[config.mk]
export PLATFORM = asap7
export DESIGN_NAME = wb_port_arbiter
export DESIGN_NICKNAME = d
export VERILOG_FILES = /design/src/rtl/wb_port_arbiter.sv
export SDC_FILE = /design/constraint.sdc
export NUM_CORES = 1
export LEC_CHECK = 0
export BUFFER_PORTS_ARGS = -buffer_cell BUFx2_ASAP7_75t_R
export CORE_UTILIZATION = 23
export CORNER = TC
export DETAILED_ROUTE_END_ITERATION = 8
export HOLD_SLACK_MARGIN = 8.0
export PLACE_DENSITY = 0.42
export SLEW_MARGIN = 20
export SYNTH_ARGS = -nofsm -noshare
export SYNTH_HDL_FRONTEND = slang
export SYNTH_SLANG_ARGS = --single-unit
[constraint.sdc]
# times in ps, capacitances in fF
create_clock -name clk -period 220 [get_ports clk]
set_input_delay 22 -clock clk [delete_from_list [all_inputs] [get_ports clk]]
set_output_delay 22 -clock clk [all_outputs]
set_load 1 [all_outputs]
[src/rtl/wb_port_arbiter.sv]
// Shares the single register-file write port between the scalar and vector
// execution units. Each unit has a small request FIFO; a round-robin arbiter
// drains one write per cycle onto registered rf_* outputs.
//
// state      | meaning
// -----------+----------------------------------------------------------
// OUT_IDLE   | no write this cycle, all rf_* outputs zero
// OUT_WR_SCA | scalar write on the port (rf_wd_vec forced to zero)
// OUT_WR_VEC | vector write on the port (rf_wd_sca forced to zero)
// GNT_SCA    | last grant went to scalar, vector wins the next tie
// GNT_VEC    | last grant went to vector, scalar wins the next tie
module wb_port_arbiter #(
  parameter int ADDR_W     = 4,
  parameter int DATA_W     = 4,
  parameter int LANES      = 2,
  parameter int FIFO_DEPTH = 2
) (
  input  logic                    clk,
  input  logic                    rst,
  input  logic                    sca_valid,
  output logic                    sca_ready,
  input  logic [ADDR_W-1:0]       sca_addr,
  input  logic [DATA_W-1:0]       sca_data,
  input  logic                    vec_valid,
  output logic                    vec_ready,
  input  logic [ADDR_W-1:0]       vec_addr,
  input  logic [LANES*DATA_W-1:0] vec_data,
  output logic                    rf_we,
  output logic [ADDR_W-1:0]       rf_a3,
  output logic [DATA_W-1:0]       rf_wd_sca,
  output logic [LANES*DATA_W-1:0] rf_wd_vec,
  output logic                    illegal_addr,
  output logic                    busy
);

  localparam int VEC_W = LANES * DATA_W;
  localparam int PTR_W = $clog2(FIFO_DEPTH);
  localparam int CNT_W = PTR_W + 1;

  typedef enum logic {GNT_SCA, GNT_VEC} grant_t;
  typedef enum logic [1:0] {OUT_IDLE, OUT_WR_SCA, OUT_WR_VEC} out_t;

  logic [ADDR_W-1:0] sca_addr_mem [FIFO_DEPTH];
  logic [DATA_W-1:0] sca_data_mem [FIFO_DEPTH];
  logic [ADDR_W-1:0] vec_addr_mem [FIFO_DEPTH];
  logic [VEC_W-1:0]  vec_data_mem [FIFO_DEPTH];

  logic [PTR_W-1:0] sca_wr_ptr, sca_rd_ptr, vec_wr_ptr, vec_rd_ptr;
  logic [CNT_W-1:0] sca_cnt, vec_cnt;
  grant_t           last_grant;
  out_t             out_state;

  logic sca_acc, vec_acc, sca_push, vec_push;
  logic sca_ne, vec_ne, sca_pop, vec_pop, ill_next;

  // ready looks only at registered occupancy, so valid never reaches ready
  assign sca_ready = sca_cnt < CNT_W'(FIFO_DEPTH);
  assign vec_ready = vec_cnt < CNT_W'(FIFO_DEPTH);
  assign sca_acc   = sca_valid && sca_ready;
  assign vec_acc   = vec_valid && vec_ready;
  // scalar lives in R0-R7, vector in R8-R15; wrong-class requests are swallowed
  assign sca_push  = sca_acc && !sca_addr[ADDR_W-1];
  assign vec_push  = vec_acc && vec_addr[ADDR_W-1];
  assign ill_next  = (sca_acc && sca_addr[ADDR_W-1]) || (vec_acc && !vec_addr[ADDR_W-1]);

  assign sca_ne  = sca_cnt != '0;
  assign vec_ne  = vec_cnt != '0;
  assign sca_pop = sca_ne && (!vec_ne || last_grant == GNT_VEC);
  assign vec_pop = vec_ne && !sca_pop;

  assign rf_we = out_state != OUT_IDLE;
  assign busy  = sca_ne || vec_ne || rf_we;

  // FIFO payload storage; contents are don't-care while the pointers say empty
  always_ff @(posedge clk) begin
    if (sca_push) begin
      sca_addr_mem[sca_wr_ptr] <= sca_addr;
      sca_data_mem[sca_wr_ptr] <= sca_data;
    end
    if (vec_push) begin
      vec_addr_mem[vec_wr_ptr] <= vec_addr;
      vec_data_mem[vec_wr_ptr] <= vec_data;
    end
  end

  // scalar FIFO pointers and occupancy
  always_ff @(posedge clk or posedge rst) begin
    if (rst) begin
      sca_wr_ptr <= '0;
      sca_rd_ptr <= '0;
      sca_cnt    <= '0;
    end else begin
      if (sca_push) sca_wr_ptr <= sca_wr_ptr + PTR_W'(1);
      if (sca_pop)  sca_rd_ptr <= sca_rd_ptr + PTR_W'(1);
      case ({sca_push, sca_pop})
        2'b10:   sca_cnt <= sca_cnt + CNT_W'(1);
        2'b01:   sca_cnt <= sca_cnt - CNT_W'(1);
        default: sca_cnt <= sca_cnt;
      endcase
    end
  end

  // vector FIFO pointers and occupancy
  always_ff @(posedge clk or posedge rst) begin
    if (rst) begin
      vec_wr_ptr <= '0;
      vec_rd_ptr <= '0;
      vec_cnt    <= '0;
    end else begin
      if (vec_push) vec_wr_ptr <= vec_wr_ptr + PTR_W'(1);
      if (vec_pop)  vec_rd_ptr <= vec_rd_ptr + PTR_W'(1);
      case ({vec_push, vec_pop})
        2'b10:   vec_cnt <= vec_cnt + CNT_W'(1);
        2'b01:   vec_cnt <= vec_cnt - CNT_W'(1);
        default: vec_cnt <= vec_cnt;
      endcase
    end
  end

  // round-robin grant and registered write-port outputs
  always_ff @(posedge clk or posedge rst) begin
    if (rst) begin
      last_grant   <= GNT_VEC;
      out_state    <= OUT_IDLE;
      rf_a3        <= '0;
      rf_wd_sca    <= '0;
      rf_wd_vec    <= '0;
      illegal_addr <= 1'b0;
    end else begin
      illegal_addr <= ill_next;
      if (sca_pop) begin
        last_grant <= GNT_SCA;
        out_state  <= OUT_WR_SCA;
        rf_a3      <= sca_addr_mem[sca_rd_ptr];
        rf_wd_sca  <= sca_data_mem[sca_rd_ptr];
        rf_wd_vec  <= '0;
      end else if (vec_pop) begin
        last_grant <= GNT_VEC;
        out_state  <= OUT_WR_VEC;
        rf_a3      <= vec_addr_mem[vec_rd_ptr];
        rf_wd_sca  <= '0;
        rf_wd_vec  <= vec_data_mem[vec_rd_ptr];
      end else begin
        out_state  <= OUT_IDLE;
        rf_a3      <= '0;
        rf_wd_sca  <= '0;
        rf_wd_vec  <= '0;
      end
    end
  end

endmodule

==> impl_metrics.yaml <==
status:
  status: "finished, violations left"
  violations: "negative setup slack"
route:
  wl_m3_um: 341
  wl_m2_um: 293
  vias: 2636
  drt-wirelength-per-cell_um: 1.41
  wl_m4_um: 33
  dr.pass1.iters: 2
  route.detailed.vias_per_inst: 5.21
  ant_nets: 0
  drt-total-wl_um: 713
  drtIter0Drc: 28
  drc_errors: 0
global_route:
  grt_start_max_net_pins: 23
  grt_pass1_vias: 2620
  grtUsageTotal_pct: 4.00
  overflow: 0
  grt_pass1_wl_mm: 1.16
critical_path:
  path_cells: "NAND2x1 > INVx1 > AND4x1 > INVx1 > BUFx3"
  cp-start-kind: "flip-flop"
  crit_fanout: 2
  end_kind: "output pin"
  rr_endpoint: "vec_data_mem[0][1]"
  ff2ff_path_depth: 5
  cp.required_ps: 198
  slowest_delay_ps: 64
  cpMostUsedCell: "INVx1"
  crit_arrival_ps: 212
  slowest_stage: "DFFASRHQNx1"
  path_class: "reg -> out"
  r2r_setup_slack_ps: 8
  r2r_start: "vec_cnt[1]"
clock_tree:
  cts_tree: "built"
  ctsLongestPathBuffers: 2
  clk_pin_slew_ps: 22
  cts_max_level: 3
  root_buffer: "BUFx4"
  clock_sinks: 68
  numCtsBuffers: 9
  worstSkewPairLatency_ps: 62
timing:
  max_clock_freq_ghz: 4.27
  worst_slew_pin_slew_ps: 121
  hold_violations: 0
  setup-tns-final_ps: -14.3
  drv_slew: 0
  fin_worst_skew_ps: 4.02
  finalCriticalPeriod_ps: 234
  min_period_over_period_pct: 106
  setup_viol: 1
  finalWorstSetupSlack_ps: -14.3
  relSlewSlack_pct: 62.1
  rsz0062_at_grt: "true"
  holdWs_ps: 14.1
yosys:
  synth.most_common_cell: "INVx1"
  synthFlopType: "DFFHQNx1"
  netlist.top_cell.by_area: "DFFHQNx1"
  syn_inst: 277
  synth_area_um2: 40.8
  async_flop_share_pct: 41.2
  yosys.area.top_type_share_pct: 28.6
  avgSynthCellArea_um2: 0.147
  ys_ff_latch: 68
  ys_seq_area_share_pct: 54.6
  ys_warn_count: 1
  yosys-top-cells-count: "45 x INVx1, 40 x DFFHQNx1, 36 x AO21x1"
  ys_types: 25
  synthTopCellsByArea: "DFFHQNx1 29%, DFFASRHQNx1 26%, AO21x1 7.7%"
power_and_ir_drop:
  report.power.total_uw: 1720
  peakVddDrop_uv: 5780
  power.leakage_uw: 0.0372
  p_per_area_nw_per_um2: 32700
flow_run:
  cap_violations: 0
place:
  placed_area_um2: 47.3
  gp_congestion: 0.500
  numPortBuffers: 44
  place_hpwl_um: 515
min_path:
  hold_start: "vec_addr[3]"
  min_to: "illegal_addr"
  holdPathStages: 4
  hp-class: "in -> reg"
final_layout:
  drive_gt1_share_pct: 39.0
  fin_area_um2: 52.5
  n_antenna_cell: 0
  area_growth_pct: 28.6
  fin_util_pct: 29.9
  nets: 427
floorplanning:
  coreArea_um2: 176
  initial_core_util_pct: 23.2
  row_count: 49
  pin_count: 45
  die-area_um2: 235
  die_h_um: 15.3
  die_w_um: 15.3
flip-flops by register name, indices dropped and copies added (netlist names):
| signal | cells |
|---|---|
| sca_cnt | 2 |
| rf_a3 | 4 |
| rf_wd_vec | 8 |
| vec_addr_mem | 8 |
| vec_rd_ptr | 1 |
| sca_addr_mem | 8 |
| sca_wr_ptr | 1 |
| out_state | 2 |
| vec_cnt | 2 |
| rf_wd_sca | 4 |
| last_grant | 1 |
| sca_rd_ptr | 1 |
| illegal_addr | 1 |
| vec_wr_ptr | 1 |
| sca_data_mem | 8 |
| vec_data_mem | 16 |
power by group:
group	total, uW	switching, uW	internal (uW)	leakage, uW
sequential	753	112	640	0.0138
combinational	703	305	398	0.0213
clock	264	123	141	0.00217
total	1720	540	1180	0.0372
cell type report:
type | instances | area, um^2
repair buffers | 102 | 7.73
tie cells | 28 | 1.22
well taps | 98 | 2.86
fillers | 868 | 123
clock buffers | 16 | 1.78
multi-input cells | 148 | 14.6
inverters | 46 | 2.03
flip-flops and latches | 68 | 22.3
worst max path at each step:
stage / cells after the start / start / to
floorplan: 6 / sca_cnt[1] / sca_addr_mem[1][1]
global placement: 5 / vec_cnt[1] / vec_data_mem[1][4]
detailed placement: 5 / vec_cnt[1] / vec_data_mem[1][6]
CTS: 5 / vec_cnt[1] / busy
global route: 5 / vec_cnt[1] / busy
finish: 5 / vec_cnt[1] / busy
stage by stage:
| step | worst slack (ps) | std cells |
|---|---|---|
| after detailed placement | 7.59 | 444 |
| final | -14.3 | 506 |
| after CTS | -17.5 | 506 |
| after global placement | 12.1 | 444 |
| after global routing | -25.5 | 506 |
| after floorplan | 7.79 | 304 |
critical path, delay by kind of cell, from the launching register on:
kind                   cells  cell delay [ps]
AND/OR/NAND/NOR            2               46
flip-flops                 1               64
buffers and inverters      3               40
layout by cell type, fill, tap and decap left out, types with 2 or more instances in the layout:
cell type	count
BUFx4	9
BUFx10	2
DFFHQNx1	40
XNOR2x2	8
AO21x2	2
NAND2x1	29
OA21x2	9
TIEHIx1	28
AOI21x1	2
AND2x6	2
AO32x1	4
BUFx4f	2
BUFx3	15
AO21x1	36
AND2x2	3
INVx1	45
DFFASRHQNx1	28
NOR2x1	35
OA211x2	13
BUFx2	89
cell families (layout without fill, tap and decap cells):
family | Yosys count | count (layout) | share of synthesized area, %
other cells | 1 | 28 | 0.107
xor+xnor | 8 | 8 | 3.14
buf+inv | 60 | 164 | 9.64
flops | 68 | 68 | 54.6
compound gates | 67 | 67 | 16.2
simple gates | 73 | 73 | 16.3
metal layers:
metal	track usage (%)	vias to the layer above	part of all wire, %
M3	7.94	84	48
M2	8.12	1417	41
M1	-	1094	-
M7	0	-	0
M5	2.54	0	6.2
M6	0	0	0
M4	1.06	41	4.6
what timing repair did:
item                                   in CTS  in global routing
gates resized for setup                     1                  2
setup endpoints to repair                   1                  9
endpoints found under the hold margin      49                  0
pin swaps                                   1                  1
hold buffers                               43                  0
setup buffers                               3                  0
Power figures use the tool's default switching activity.
